`config.mk`:
```
export PLATFORM = asap7
export DESIGN_NAME = lsu_mem_bridge
export DESIGN_NICKNAME = d
export VERILOG_FILES = /design/src/rtl/lsu_mem_bridge_pkg.sv /design/src/rtl/lsu_align.sv /design/src/rtl/lsu_mem_bridge.sv
export SDC_FILE = /design/constraint.sdc
export NUM_CORES = 1
export LEC_CHECK = 0
export ABC_CLOCK_PERIOD_IN_PS = 715
export BUFFER_PORTS_ARGS = -buffer_cell BUFx3_ASAP7_75t_R
export CORE_ASPECT_RATIO = 1.2
export CORE_MARGIN = 1
export CORE_UTILIZATION = 49
export CORNER = TC
export DETAILED_ROUTE_END_ITERATION = 6
export PLACE_DENSITY = 0.85
export SLEW_MARGIN = 20
export SYNTH_ARGS = -nofsm -noshare
export SYNTH_HDL_FRONTEND = slang
export SYNTH_SLANG_ARGS = --single-unit
export TNS_END_PERCENT = 5
```
`constraint.sdc`:
```
# times in ps, capacitances in fF
create_clock -name clk -period 715 [get_ports clk]
set_input_delay 71.5 -clock clk [delete_from_list [all_inputs] [get_ports clk]]
set_output_delay 71.5 -clock clk [all_outputs]
set_load 5 [all_outputs]
```
`src/rtl/lsu_mem_bridge_pkg.sv`:
```
// Shared definitions for the load/store memory bridge: access-size and
// FSM state encodings, the per-request context record and the stall LFSR taps.
package lsu_mem_bridge_pkg;

    // Access size as carried on req_size.
    typedef enum logic [1:0] {
        SZ_BYTE = 2'd0,
        SZ_HALF = 2'd1,
        SZ_WORD = 2'd2,
        SZ_ILL  = 2'd3
    } size_e;

    // Bridge control states.
    typedef enum logic [1:0] {
        IDLE    = 2'd0,
        RD_DATA = 2'd1,
        RSP     = 2'd2
    } state_e;

    // Fibonacci LFSR taps 16,14,13,11 expressed as a mask on bits [15:0].
    localparam logic [15:0] LFSR_TAPS = 16'hB400;

    // Context captured when a request is accepted.
    typedef struct packed {
        logic [1:0] off;
        size_e      size;
        logic       uns;
        logic       we;
        logic       err;
    } req_info_t;

endpackage

```
`src/rtl/lsu_align.sv`:
```
// Combinational lane logic for the bridge: store strobes with lane
// replication, and load byte extraction with sign/zero extension.
module lsu_align
    import lsu_mem_bridge_pkg::*;
(
    input  size_e       st_size_i,
    input  logic [1:0]  st_off_i,
    input  logic [31:0] st_data_i,
    output logic [31:0] st_data_o,
    output logic [3:0]  st_strb_o,
    input  size_e       ld_size_i,
    input  logic [1:0]  ld_off_i,
    input  logic        ld_unsigned_i,
    input  logic [31:0] ld_data_i,
    output logic [31:0] ld_data_o
);

    logic [31:0] ld_shifted;

    // Store path: replicate the low bytes into every lane and pick the strobe.
    always_comb begin
        // NOTE: every output gets a default first so no path can infer a latch.
        st_data_o = st_data_i;
        st_strb_o = 4'hF;
        case (st_size_i)
            SZ_BYTE: begin
                st_data_o = {4{st_data_i[7:0]}};
                st_strb_o = 4'b0001 << st_off_i;
            end
            SZ_HALF: begin
                st_data_o = {2{st_data_i[15:0]}};
                st_strb_o = 4'b0011 << st_off_i;
            end
            default: ;
        endcase
    end

    assign ld_shifted = ld_data_i >> {ld_off_i, 3'b000};

    // Load path: take the addressed bytes from lane 0 and extend to 32 bits.
    always_comb begin
        ld_data_o = ld_shifted;
        case (ld_size_i)
            SZ_BYTE: ld_data_o = ld_unsigned_i ? {24'h0, ld_shifted[7:0]}
                                               : {{24{ld_shifted[7]}}, ld_shifted[7:0]};
            SZ_HALF: ld_data_o = ld_unsigned_i ? {16'h0, ld_shifted[15:0]}
                                               : {{16{ld_shifted[15]}}, ld_shifted[15:0]};
            default: ;
        endcase
    end

endmodule

```
`src/rtl/lsu_mem_bridge.sv`:
```
// Load/store bridge in front of the two-port memory. One request in flight;
// stores and errors answer one cycle after accept, loads two cycles after.
// Optional build macro LSU_BRIDGE_STALL_EN adds LFSR-driven random
// back-pressure on req_ready.
module lsu_mem_bridge
    import lsu_mem_bridge_pkg::*;
#(
    parameter int unsigned MEM_SIZE = 4096
`ifdef LSU_BRIDGE_STALL_EN
    , parameter logic [15:0] STALL_SEED = 16'hACE1
`endif
) (
    input  logic        clk,
    input  logic        resetb,
    input  logic        req_valid,
    output logic        req_ready,
    input  logic        req_we,
    input  logic [1:0]  req_size,
    input  logic        req_unsigned,
    input  logic [31:0] req_addr,
    input  logic [31:0] req_wdata,
    output logic        rsp_valid,
    input  logic        rsp_ready,
    output logic [31:0] rsp_rdata,
    output logic        rsp_err,
    output logic        mem_rready,
    output logic        mem_wready,
    output logic [29:0] mem_raddr,
    output logic [29:0] mem_waddr,
    output logic [31:0] mem_wdata,
    output logic [3:0]  mem_wstrb,
    input  logic [31:0] mem_rdata
);

    state_e      state_q, state_d;
    req_info_t   info_q, info_d;
    logic [31:0] rsp_rdata_q, rsp_rdata_d;
    logic [31:0] ld_data;
    logic        stall_ok;
    logic        accept;
    logic        req_err;

`ifdef LSU_BRIDGE_STALL_EN
    logic [15:0] lfsr_q, lfsr_d;

    assign lfsr_d   = {lfsr_q[14:0], ^(lfsr_q & LFSR_TAPS)};
    assign stall_ok = (lfsr_q[1:0] != 2'b00);

    // Free-running stall LFSR.
    always_ff @(posedge clk or negedge resetb) begin
        if (!resetb) lfsr_q <= STALL_SEED;
        else         lfsr_q <= lfsr_d;
    end
`else
    assign stall_ok = 1'b1;
`endif

    assign req_ready = resetb && stall_ok &&
                       ((state_q == IDLE) || ((state_q == RSP) && rsp_ready));
    assign accept    = req_valid && req_ready;

    assign req_err = (req_size == SZ_ILL) ||
                     ((req_size == SZ_HALF) && req_addr[0]) ||
                     ((req_size == SZ_WORD) && (req_addr[1:0] != 2'b00)) ||
                     (req_addr >= MEM_SIZE);

    assign mem_raddr  = req_addr[31:2];
    assign mem_waddr  = req_addr[31:2];
    assign mem_rready = accept && !req_we && !req_err;
    assign mem_wready = accept &&  req_we && !req_err;

    lsu_align u_align (
        .st_size_i     (size_e'(req_size)),
        .st_off_i      (req_addr[1:0]),
        .st_data_i     (req_wdata),
        .st_data_o     (mem_wdata),
        .st_strb_o     (mem_wstrb),
        .ld_size_i     (info_q.size),
        .ld_off_i      (info_q.off),
        .ld_unsigned_i (info_q.uns),
        .ld_data_i     (mem_rdata),
        .ld_data_o     (ld_data)
    );

    assign rsp_valid = (state_q == RSP);
    assign rsp_rdata = rsp_rdata_q;
    assign rsp_err   = info_q.err;

    // Next-state logic: accept from IDLE or RSP, capture load data in RD_DATA.
    always_comb begin
        state_d     = state_q;
        info_d      = info_q;
        rsp_rdata_d = rsp_rdata_q;
        case (state_q)
            IDLE, RSP: begin
                if (accept) begin
                    info_d = '{off:  req_addr[1:0],
                               size: size_e'(req_size),
                               uns:  req_unsigned,
                               we:   req_we,
                               err:  req_err};
                    rsp_rdata_d = '0;
                    state_d     = (!req_we && !req_err) ? RD_DATA : RSP;
                end else if (state_q == RSP && rsp_ready) begin
                    state_d = IDLE;
                end
            end
            RD_DATA: begin
                rsp_rdata_d = info_q.we ? '0 : ld_data;
                state_d     = RSP;
            end
            default: state_d = IDLE;
        endcase
    end

    // State and response registers.
    always_ff @(posedge clk or negedge resetb) begin
        if (!resetb) begin
            state_q     <= IDLE;
            info_q      <= '0;
            rsp_rdata_q <= '0;
        end else begin
            // NOTE: sequential state uses non-blocking assignments so every
            // register samples pre-edge values regardless of statement order.
            state_q     <= state_d;
            info_q      <= info_d;
            rsp_rdata_q <= rsp_rdata_d;
        end
    end

endmodule

```
== After elaboration in Yosys (flattened, before gate mapping) ==
Index checks and enable logic that the tools add are counted.
Word-level totals
  register bits: 41
  memories kept: 0
  bits in writable memories: 0
  ROM bits: 0
  latch bits: 0
Operators by class
  divide/modulo/power cells: 0
  $lt $le $gt $ge: 1
  eq/ne operators: 8
  add/sub/neg operators: 0
  shift operators: 3
  mux-type cells: 12
  multipliers: 0
  bitwise logic cells: 0
  reductions and logical operators: 24
Operators by type and width (count)
  $pmux W32 S2: 3
  $mux W32: 4
  $ge A32 B13 Y1 const B: 1
  $shr A32 B5 Y32: 1
  $logic_and A1 B1 Y1: 10
  $pmux W4 S2: 1
  $eq A2 B1 Y1 const B: 3
  $eq A2 B2 Y1 const B: 3
  $logic_not A2 Y1: 3
  $mux W2: 3
  $logic_or A1 B1 Y1: 4
  $pmux W2 S2: 1
  $reduce_and A2 Y1: 2
  $reduce_bool A2 Y1: 2
  $shl A1 B2 Y4 const A: 1
  $shl A2 B2 Y4 const A: 1
  $ne A3 B3 Y1 const B: 1
  $logic_not A1 Y1: 2
  $ne A2 B2 Y1 const B: 1
  $reduce_or A2 Y1: 1

== Depth between registers and ports, before layout ==
Gate-level depths: netlist of run 1.
  word-level depth: 10
  depth in mapped cells: 7
  mapped depth without buffers: 5

== Modules after synthesis ==
A second synthesis of run 1 with hierarchy kept.
Unflattened totals
  cell total of the unflattened synthesis: 459
  area total of the unflattened synthesis: 51.205 µm²
By module, submodules not included
  lsu_mem_bridge: cells each 222, area each 30.560 µm², instances 1
  lsu_align: cells each 237, area each 20.645 µm², instances 1

== Worst setup path after synthesis of run 1 ==
Ideal clock, no wire load.
  kind: in2out
  from: input req_addr[15]
  to: output mem_rready
  slack: 389.8 ps
  required time: 643.5 ps
  data arrival time: 253.7 ps
  cell stages on the path: 5
  path buffers: 0
  path through: OR4x1 -> OR5x1 -> OR4x1 -> OR2x2 -> NOR2x1
Between the ends
  cells in the longest elaborated chain, start to end: 4
RTL lines
  start: declaration: RTL line lsu_mem_bridge.sv:20  | input logic [31:0] req_addr,
  $ge A32 B13 Y1: RTL line lsu_mem_bridge.sv:65  | (req_addr >= MEM_SIZE);
  $logic_or A1 B1 Y1: RTL line lsu_mem_bridge.sv:64  | ((req_size == SZ_WORD) && (req_addr[1:0] != 2'b00)) ||
  $logic_not A1 Y1: RTL line lsu_mem_bridge.sv:69  | assign mem_rready = accept && !req_we && !req_err;
  $logic_and A1 B1 Y1: RTL line lsu_mem_bridge.sv:69
  end: declaration: RTL line lsu_mem_bridge.sv:26  | output logic mem_rready,
Every way passes these cells.

== Worst setup path in the final report of run 1 ==
  from: input req_size[1]
  to: output mem_rready
Between the ends
  cells in the longest elaborated chain, start to end: 7
  elaborated cells on any way between the ends: 10
  those cells by class: eq/ne: 3; reduce/logical: 7
RTL lines
  start: declaration: RTL line lsu_mem_bridge.sv:18  | input logic [1:0] req_size,
  $eq A2 B1 Y1: RTL line lsu_mem_bridge.sv:63  | ((req_size == SZ_HALF) && req_addr[0]) ||
  $logic_and A1 B1 Y1: RTL line lsu_mem_bridge.sv:63
  $logic_or A1 B1 Y1: RTL line lsu_mem_bridge.sv:62  | assign req_err = (req_size == SZ_ILL) ||
  $logic_or A1 B1 Y1 *: RTL line lsu_mem_bridge.sv:63
  $logic_or A1 B1 Y1 *: RTL line lsu_mem_bridge.sv:64
  $logic_not A1 Y1 *: RTL line lsu_mem_bridge.sv:69
  $logic_and A1 B1 Y1 *: RTL line lsu_mem_bridge.sv:69
Every way passes the cells marked *; elsewhere a longest branch is shown, timed or not.

==> flow_metrics.tcl, run 1 <==
set metrics [dict create \
    outcome "complete, no violations" \
    reg2reg_slack_ps 325 \
    wl_per_cell_um 2.021 \
    maxCapViolations 0 \
    io_buffer_count 206 \
    arrival_ps 332 \
    r2r-end "rsp_rdata[11]" \
    setup.worst_path.start "req_size[1]" \
    drv_slew 0 \
    p_int_mw 0.1010 \
    die-area_um2 142.3 \
    die_width_um 11.06 \
    post_drt_via_cell_ratio 6.680 \
    reg2reg_depth 4 \
    cts_resized 0 \
    fmax_ghz 2.481 \
    clk_latency_ps 56 \
    switching_share 0.4320 \
    critical_path_class "input port to output pin" \
    synth_ff_type "DFFASRHQNx1" \
    hold_violations 0 \
    fin_setup_tns_ps 0 \
    yosysWarnings 1 \
    synth_cells 421 \
    power_mw 0.1780 \
    grt_pass1_wl_mm 2.095 \
    layout_worst_path_cycle_share 0.5638 \
    tightest_slew_ps 237.6 \
    syn_area_per_cell_um2 0.1146 \
    clock_skew_ps 6.134 \
    hold_buffers 0 \
    maxSlewHeadroom 0.2576 \
    place_inst 656 \
    grt-ovfl-total 0 \
    syn_area_um2 48.26 \
    setup_viol_count_final 0 \
    grt_util_all_layers 0.1142 \
    synth_top_area_share 0.3221 \
    h-tree-depth 2 \
    dp_hpwl_mm 1.119 \
    drt-total-wl_mm 1.340 \
    critPathLaunchType "input port" \
    crit_path_end_kind "output pin" \
    synth_cell_types 29 \
    clk_path_buf_depth 2 \
    peakVddDrop_mv 0.9090 \
    rr_startpoint "info_q[6]" \
    p_sw_mw 0.07689 \
    grt_pass1_vias 4331 \
    yosysTopAreaCell "DFFASRHQNx1" \
    syn2layout_area_growth_pct 33.02 \
    io_pins 237 \
    yosysMostFrequentCell "BUFx2" \
    synth_seq_cells 41 \
    p_clk_frac 0.199 \
    route.detailed.drc 0 \
    crit_path_end "mem_rready" \
    root_buffer "BUFx2" \
    power.density_nw_per_um2 2773 \
    drtIter0Drc 61 \
    layout_min_cycle_time_ps 403.1 \
    cts_sinks 41 \
    leakagePower_nw 54.07 \
    cts-buffers-inserted 5 \
    fin_nets 689 \
    n_antenna_cell 0 \
    final_layout_size_suffix_gt1_frac 0.5026 \
    rows 39 \
    synth.top_cells.by_count "83 x BUFx2, 73 x AO21x1, 52 x AND2x2" \
    clk_pin_slew_ps 35 \
    synth-seq-area-share 0.3221 \
    rsz0062_at_grt "false" \
    stdcell_count 663 \
    hold_class "input port to asynchronous set/reset pin" \
    fp.dieH_um 12.87 \
    pwr-share-comb 0.541 \
    postLayoutCellArea_um2 64.20 \
    drt-pass1-iter-count 4 \
    final_antenna_net_count 0 \
    postCtsSetupRepairBufs 0 \
    place_area_um2 63.55 \
    gp_congestion 0.6288 \
    synth-async-reset-ratio 1.000 \
    num_vias 4429 \
    required_ps 644 \
    start_util 0.5082 \
    grt_max_degree 44 \
    core_um2 94.96 \
    synth_area_leaders "DFFASRHQNx1 32%, AO21x1 13%, BUFx2 13%" \
    cp_max_fo 30 \
    cts_tree "done" \
    pwr-share-seq 0.260 \
]
[power by group through the flow]
stage	clock network [mW]	registers, mW	logic, mW
floorplan	0	0.0447	0.0772
global placement	0	0.0476	0.0950
detailed placement	0	0.0477	0.0957
CTS	0.0356	0.0462	0.0960
global route	0.0377	0.0465	0.0995
finish	0.0355	0.0462	0.0963
[routing by layer]
metal  global-route usage  wire (um)  up-vias
M4                0.07858        234       87
M3                 0.2272        619      419
M5                0.03480         57       17
M6               0.002660          6        0
M2                 0.2209        421     2260
M1                      -          -     1646
M7                      0          0        -
[worst min-delay path by stage]
| stage | slack [ps] | end | cells past startpoint | startpoint |
|---|---|---|---|---|
| 5_1_grt | 25 | rsp_rdata[30] | 1 | resetb |
| 3_5_place_dp | 58 | rsp_rdata[7] | 1 | rsp_rdata[7] |
| 2_1_floorplan | 50 | info_q[1] | 0 | resetb |
| 6_report | 28 | rsp_rdata[26] | 1 | resetb |
| 3_3_place_gp | 57 | rsp_rdata[7] | 1 | rsp_rdata[7] |
| 4_1_cts | 28 | info_q[1] | 2 | req_we |
[critical path, stage by stage]
cell and delay, ps:
BUFx3 37, INVx1 71, AO21x1 41, OR4x1 40, OR2x2 32, NOR2x1 11, BUFx3 25
[state kept, by name, summed over array words and instances (netlist names)]
name / cells
rsp_err: 1
info_q: 6
state_q: 2
rsp_rdata: 32
[area by class of cell]
class	instances	area (um^2)
Fill cell	513	30.76
Tie cell	41	1.793
Clock buffer	6	0.5686
Tap cell	78	2.274
Sequential cell	41	15.54
Timing Repair Buffer	207	18.11
Clock inverter	1	0.07290
Inverter	51	2.289
Multi-Input combinational cell	238	23.55
[per-stage QoR]
step / util / worst slack [ps] / hold WS, ps
final: 0.6760 / 311.9 / 27.74
after global routing: 0.6760 / 300.1 / 24.68
after CTS: 0.6760 / 313.2 / 27.85
after detailed placement: 0.6693 / 312.8 / 57.65
after global placement: 0.6693 / 314.7 / 56.83
after floorplan: - / 389.8 / 50.34
[cells in the final DEF (no fill, tap or decap), drive strengths merged, types with 3 or more instances in the layout]
cell type,instances
OR2,3
DFFASRHQN,41
OA211,9
OR5,3
AND3,7
AO32,8
NOR2,7
OA21,10
BUF,213
OR4,4
OAI21,5
AND4,3
AO221,17
INV,52
TIEHI,41
OR3,10
AO21,73
AND2,52
AOI21,15
NAND2,10
[kinds of logic (layout without fill, tap and decap cells)]
| group | count (synthesis) | count (layout) | synth area share |
|---|---|---|---|
| AO/OA/AOI/OAI | 139 | 139 | 0.3030 |
| buffers and inverters | 141 | 265 | 0.1891 |
| flip-flops | 41 | 41 | 0.3221 |
| other | 1 | 41 | 0.0009063 |
| AND/OR/NAND/NOR | 99 | 99 | 0.1849 |
(Power assumes the default switching activity.)
==> run 2, diff against run 1 <==
--- a/config.mk
+++ b/config.mk
@@ -5,14 +5,15 @@
 export SDC_FILE = /design/constraint.sdc
 export NUM_CORES = 1
 export LEC_CHECK = 0
-export ABC_CLOCK_PERIOD_IN_PS = 715
+export ABC_AREA = 1
+export ABC_CLOCK_PERIOD_IN_PS = 410
 export BUFFER_PORTS_ARGS = -buffer_cell BUFx3_ASAP7_75t_R
 export CORE_ASPECT_RATIO = 1.2
 export CORE_MARGIN = 1
-export CORE_UTILIZATION = 49
+export CORE_UTILIZATION = 47
 export CORNER = TC
 export DETAILED_ROUTE_END_ITERATION = 6
-export PLACE_DENSITY = 0.85
+export PLACE_DENSITY = 0.8
 export SLEW_MARGIN = 20
 export SYNTH_ARGS = -nofsm -noshare
 export SYNTH_HDL_FRONTEND = slang
==> constraint.sdc (replaced) <==
# times in ps, capacitances in fF
create_clock -name clk -period 410 [get_ports clk]
set_input_delay 41 -clock clk [delete_from_list [all_inputs] [get_ports clk]]
set_output_delay 41 -clock clk [all_outputs]
set_load 5 [all_outputs]
==> run 2 against run 1 <==
- clock-buffer cell count down 1
- hold slack worse by 19 ps
- largest cell class unchanged
- largest power group unchanged
- sequential power up 73%
- register-to-register slack worse by 260 ps
- die area up 12%
- sequential cell count unchanged
- power up 92%
- clock power up 98%
- global-route usage down 0.97 points
- final area up 8.0%
- critical path depth unchanged
- clock skew down 2.2 ps
==> flow_metrics.tcl, run 2 <==
set metrics [dict create \
    synth_top_area_share 0.2945 \
    synth_cell_types 23 \
    cts-buffers-inserted 5 \
    pwr-share-seq 0.233 \
    clk_pin_slew_ps 27 \
    hold_violations 0 \
    p_sw_mw 0.1597 \
    crit_path_end_kind "register" \
    syn2layout_area_growth_pct 31.35 \
    die_width_um 11.67 \
    synth-async-reset-ratio 1.000 \
    drtIter0Drc 146 \
    io_buffer_count 206 \
    p_int_mw 0.1824 \
    grt-ovfl-total 0 \
    seqCellArea_um2 15.54 \
    num_vias 4531 \
    yosysTopAreaCell "DFFASRHQNx1" \
    clk_latency_ps 58 \
    post_drt_via_cell_ratio 6.293 \
    rr_startpoint "info_q[5]" \
    clk_path_buf_depth 2 \
    synth.top_cells.by_count "85 x BUFx2, 70 x NAND2x1, 44 x INVx1, 44 x OAI21x1" \
    drt-total-wl_mm 1.383 \
    synth_cells 465 \
    grt_pass1_wl_mm 2.131 \
    place_area_um2 68.48 \
    reg2reg_slack_ps 69 \
    io_pins 237 \
    layout_min_cycle_time_ps 341.0 \
    setup.worst_path.start "info_q[5]" \
    rsz0062_at_grt "false" \
    synth_area_leaders "DFFASRHQNx1 29%, BUFx2 12%, NAND2x1 12%" \
    fin_util 0.6360 \
    place_inst 711 \
    wl_m3_um 630 \
    drv_slew 0 \
    synth_seq_cells 41 \
    n_antenna_cell 0 \
    dp_hpwl_mm 1.131 \
    fin_setup_tns_ps 0 \
    h-tree-depth 2 \
    arrival_ps 383 \
    stdcell_count 720 \
    p_clk_frac 0.206 \
    peakVddDrop_mv 1.786 \
    rows 42 \
    drt-pass1-iter-count 4 \
    n_fill_cell 605 \
    largest_reg_flops 32 \
    critPathLaunchType "register" \
    switching_share 0.4666 \
    cts_tree "done" \
    synth_ff_type "DFFASRHQNx1" \
    required_ps 452 \
    start_util 0.4842 \
    power_mw 0.3422 \
    wl_m4_um 232 \
    clock_skew_ps 3.910 \
    maxSlewHeadroom 0.4387 \
    postLayoutCellArea_um2 69.33 \
    pwr-share-comb 0.561 \
    syn_area_um2 52.78 \
    final_layout_size_suffix_gt1_frac 0.4308 \
    outcome "complete, no violations" \
    fmax_ghz 2.933 \
    tightest_slew_ps 179.6 \
    reg2reg_depth 7 \
    fin_nets 739 \
    synth-seq-area-share 0.2945 \
    syn_area_per_cell_um2 0.1135 \
    wl_per_cell_um 1.921 \
    core_um2 109.0 \
    fp.dieH_um 13.61 \
    yosysMostFrequentCell "BUFx2" \
    die-area_um2 158.8 \
    cp_max_fo 25 \
    grt_pass1_vias 4415 \
    power.density_nw_per_um2 4935 \
    yosysWarnings 1 \
    cts_sinks 41 \
    layout_common_cells "213 x BUFx3, 70 x NAND2x1, 44 x INVx1, 44 x OAI21x1" \
    hold_class "input port to register" \
    final_antenna_net_count 0 \
    root_buffer "BUFx4" \
    gp_congestion 0.5954 \
    setup_viol_count_final 0 \
    leakagePower_nw 57.84 \
    grt_util_all_layers 0.1046 \
    crit_path_end "rsp_rdata[30]" \
    multiInputGateArea_um2 27.88 \
    layout_worst_path_cycle_share 0.8316 \
    wl_m2_um 431 \
    final_common_cell "BUFx3" \
    route.detailed.drc 0 \
    critical_path_class "register to register" \
    maxCapViolations 0 \
    grt_max_degree 42 \
    r2r-end "rsp_rdata[30]" \
]
==> run 2: cell count changes after synthesis, sizes merged, moves of 8 or more <==
cell	previous run	this run
AO32	8	0
AND2	52	19
NAND2	10	73
AO21	73	41
NOR2	7	41
OAI21	5	44
OR3	10	1
AO221	17	8
OA21	10	25
OA211	9	1
==> run 2: cell type report <==
type                       count  area share
timing repair buffer         214      0.2698
tap                           84     0.03533
multi-input combinational    285      0.4021
clock inverter                 3    0.003785
tie                           41     0.02587
sequential                    41      0.2242
clock buffer                   5    0.007361
inverter                      47     0.03155
==> run 2: metal layers <==
metal | share of wire | vias to the layer above | global-route usage
M1 | - | 1723 | -
M2 | 0.31 | 2306 | 0.2045
M3 | 0.46 | 378 | 0.2016
M4 | 0.17 | 101 | 0.06941
M5 | 0.059 | 23 | 0.03681
M6 | 0.0043 | 0 | 0.004434
M7 | 0 | - | 0
==> run 2: critical path, stage by stage (launching register included) <==
cell,delay (ps)
DFFASRHQNx1,106
INVx8,43
NAND2x2,18
AOI21x1,18
OAI21x1,37
NAND2x2,62
OAI21x1,21
NAND2x1,15
==> run 2: power groups by stage <==
stage / Clock, mW / Combinational, mW / Sequential (mW)
CTS: 0.0714 / 0.192 / 0.0799
floorplan: 0 / 0.156 / 0.0792
finish: 0.0704 / 0.192 / 0.0798
global route: 0.0752 / 0.199 / 0.0801
detailed placement: 0 / 0.192 / 0.0822
global placement: 0 / 0.191 / 0.0820
==> run 2: worst min path at each step <==
stage                 start          to  cells past startpoint
4_1_cts        req_unsigned   info_q[2]                      2
3_5_place_dp   req_unsigned   info_q[2]                      2
2_1_floorplan        resetb   info_q[1]                      0
3_3_place_gp   req_unsigned   info_q[2]                      2
5_1_grt              req_we  state_q[1]                      3
6_report             req_we  state_q[1]                      3
==> run 2: per-stage QoR <==
| step | hold WS (ps) | setup slack [ps] |
|---|---|---|
| 2_1_floorplan | 19.84 | 140.2 |
| 3_3_place_gp | 67.03 | 77.75 |
| 3_5_place_dp | 67.12 | 69.89 |
| 4_1_cts | 0.5893 | 67.78 |
| 5_1_grt | 8.464 | 56.24 |
| 6_report | 8.912 | 69.02 |
==> run 2: logic make-up after synthesis <==
logic type      synth area share
simple gates              0.2528
buf+inv                   0.1765
compound gates            0.2754
flops                     0.2945
other cells            0.0008287
==> run 2: timing repair <==
action,CTS,global route
hold endpoints to repair,0,1
hold buffers,0,1
setup buffers,0,0
resized for setup,0,0
==> run 3, diff against run 2 <==
--- a/config.mk
+++ b/config.mk
@@ -5,15 +5,15 @@
 export SDC_FILE = /design/constraint.sdc
 export NUM_CORES = 1
 export LEC_CHECK = 0
-export ABC_AREA = 1
-export ABC_CLOCK_PERIOD_IN_PS = 410
+export ABC_AREA = 0
+export ABC_CLOCK_PERIOD_IN_PS = 324
 export BUFFER_PORTS_ARGS = -buffer_cell BUFx3_ASAP7_75t_R
 export CORE_ASPECT_RATIO = 1.2
 export CORE_MARGIN = 1
-export CORE_UTILIZATION = 47
+export CORE_UTILIZATION = 45
 export CORNER = TC
 export DETAILED_ROUTE_END_ITERATION = 6
-export PLACE_DENSITY = 0.8
+export PLACE_DENSITY = 0.79
 export SLEW_MARGIN = 20
 export SYNTH_ARGS = -nofsm -noshare
 export SYNTH_HDL_FRONTEND = slang
==> constraint.sdc (replaced) <==
# times in ps, capacitances in fF
create_clock -name clk -period 324 [get_ports clk]
set_input_delay 32.4 -clock clk [delete_from_list [all_inputs] [get_ports clk]]
set_output_delay 32.4 -clock clk [all_outputs]
set_load 5 [all_outputs]
==> run 3 against run 2 <==
- clock power grew 51%
- final area shrank 4.9%
- global-route usage increased by 0.22 points
- critical path depth decreased by 3
- clock-buffer cell count increased by 2
- routed wire length decreased by 1.7%
- non-clock buffer count increased by 7
- sequential power up 22%
- power is 24% higher
==> flow_metrics.tcl, run 3 (synthesis results as in run 1) <==
set metrics [dict create \
    postLayoutCellArea_um2 65.92 \
    power.density_nw_per_um2 6430 \
    crit_path_end_kind "output pin" \
    final_antenna_net_count 0 \
    holdPathStages 2 \
    wl_per_cell_um 1.993 \
    setup.worst_path.start "state_q[0]" \
    rows 41 \
    clk_pin_slew_ps 24 \
    grt_max_degree 42 \
    critPathLaunchType "register" \
    gp_congestion 0.6087 \
    worstPathBufferInverterCount 1 \
    arrival_ps 275 \
    final_layout_size_suffix_gt1_frac 0.5167 \
    outcome "complete, no violations" \
    grt_util_all_layers 0.1068 \
    layout_min_cycle_time_ps 306.9 \
    clk_latency_ps 57 \
    die_width_um 11.45 \
    final_common_cell "BUFx3" \
    fmax_ghz 3.258 \
    drtIter0Drc 108 \
    cts_sinks 41 \
    grt_pass1_vias 4326 \
    cp_cell_sequence "OA211x2 > AND2x2 > AND3x1 > BUFx3" \
    syn2layout_area_growth_pct 36.59 \
    route.detailed.drc 0 \
    crit_family "flip-flops" \
    dp_hpwl_mm 1.138 \
    largest_reg_flops 32 \
    critical_path_class "register to output pin" \
    drt-total-wl_mm 1.359 \
    hold_violations 0 \
    cts-buffers-inserted 5 \
    drv_slew 0 \
    h-tree-depth 2 \
    grt_pass1_wl_mm 2.115 \
    crit_slowest_cell "DFFASRHQNx1" \
    min-delay-start "mem_rdata[26]" \
    place_area_um2 64.34 \
    peakVddDrop_mv 3.315 \
    setup_viol_count_final 0 \
    grt-ovfl-total 0 \
    fin_nets 703 \
    num_vias 4452 \
    n_fill_cell 570 \
    rsz0062_at_grt "false" \
    io_pins 237 \
    required_ps 292 \
    tightest_slew_ps 123.9 \
    clk_path_buf_depth 2 \
    postCtsSetupRepairBufs 0 \
    maxCapViolations 0 \
    n_antenna_cell 0 \
    reg2reg_depth 5 \
    start_util 0.4640 \
    root_buffer "BUFx4" \
    crit_path_max_incr_delay_ps 72 \
    rr_startpoint "info_q[5]" \
    core_um2 104.0 \
    drt-pass1-iter-count 4 \
    cp_num_cells 4 \
    cp_max_fo 9 \
    cts_tree "done" \
    post_drt_via_cell_ratio 6.528 \
    hold_class "input port to register" \
    layout_common_cells "213 x BUFx3, 73 x AO21x1, 52 x AND2x2" \
    fin_setup_tns_ps 0 \
    io_buffer_count 206 \
    maxSlewHeadroom 0.6129 \
    die-area_um2 152.8 \
    fp.dieH_um 13.34 \
    leakagePower_nw 56.25 \
    clock_skew_ps 3.666 \
    layout_worst_path_cycle_share 0.9473 \
]
-- run 3: through the flow --
| step | worst slack [ps] | std cells | power [mW] | hold slack [ps] | util |
|---|---|---|---|---|---|
| floorplan | 51.46 | 461 | 0.2691 | 11.24 | - |
| global placement | 29.67 | 667 | 0.3171 | 56.95 | 0.6186 |
| detailed placement | 21.81 | 667 | 0.3186 | 58.07 | 0.6186 |
| CTS | 8.784 | 677 | 0.4236 | 0.02268 | 0.6297 |
| global route | 6.359 | 682 | 0.4391 | 0.1843 | 0.6337 |
| finish | 17.08 | 682 | 0.4238 | 2.199 | 0.6337 |
-- run 3: routing by layer --
metal / GRT usage / vias up / wire [um]
M1: - / 1675 / -
M2: 0.2070 / 2256 / 425
M4: 0.07497 / 96 / 250
M3: 0.2083 / 419 / 615
M6: 0.0008081 / 0 / 0
M7: 0 / - / 0
M5: 0.03635 / 6 / 68
-- run 3: path summary, 6_finish.rpt --
kind,endpoint,slack [ps]
setup / recovery,mem_wready,17
min in group asynchronous,rsp_rdata[28],10
max in group asynchronous,state_q[0],283
hold reg to reg,rsp_rdata[7],57
setup reg to reg,rsp_rdata[15],21
hold / removal,rsp_rdata[26],2
-- run 3: final cells by class --
cell class / instances / area (um^2) / area share
Inverter: 51 / 2.289 / 0.03473
Tap cell: 82 / 2.391 / 0.03628
Tie cell: 41 / 1.793 / 0.02721
Timing Repair Buffer: 221 / 19.29 / 0.2926
Clock buffer: 7 / 0.9185 / 0.01393
Multi-Input combinational cell: 238 / 23.61 / 0.3581
Clock inverter: 1 / 0.08748 / 0.001327
Sequential cell: 41 / 15.54 / 0.2358
-- run 3: timing repair --
item,CTS,global route
hold endpoints to repair,2,5
resized for setup,0,1
endpoints found under the setup margin,0,1
hold buffers,2,5
-- run 3: power by group --
group          internal (mW)  leakage, nW  switching, mW
clock network         0.0552         1.31         0.0504
registers             0.0925         6.01        0.00508
logic                  0.104         48.9          0.117
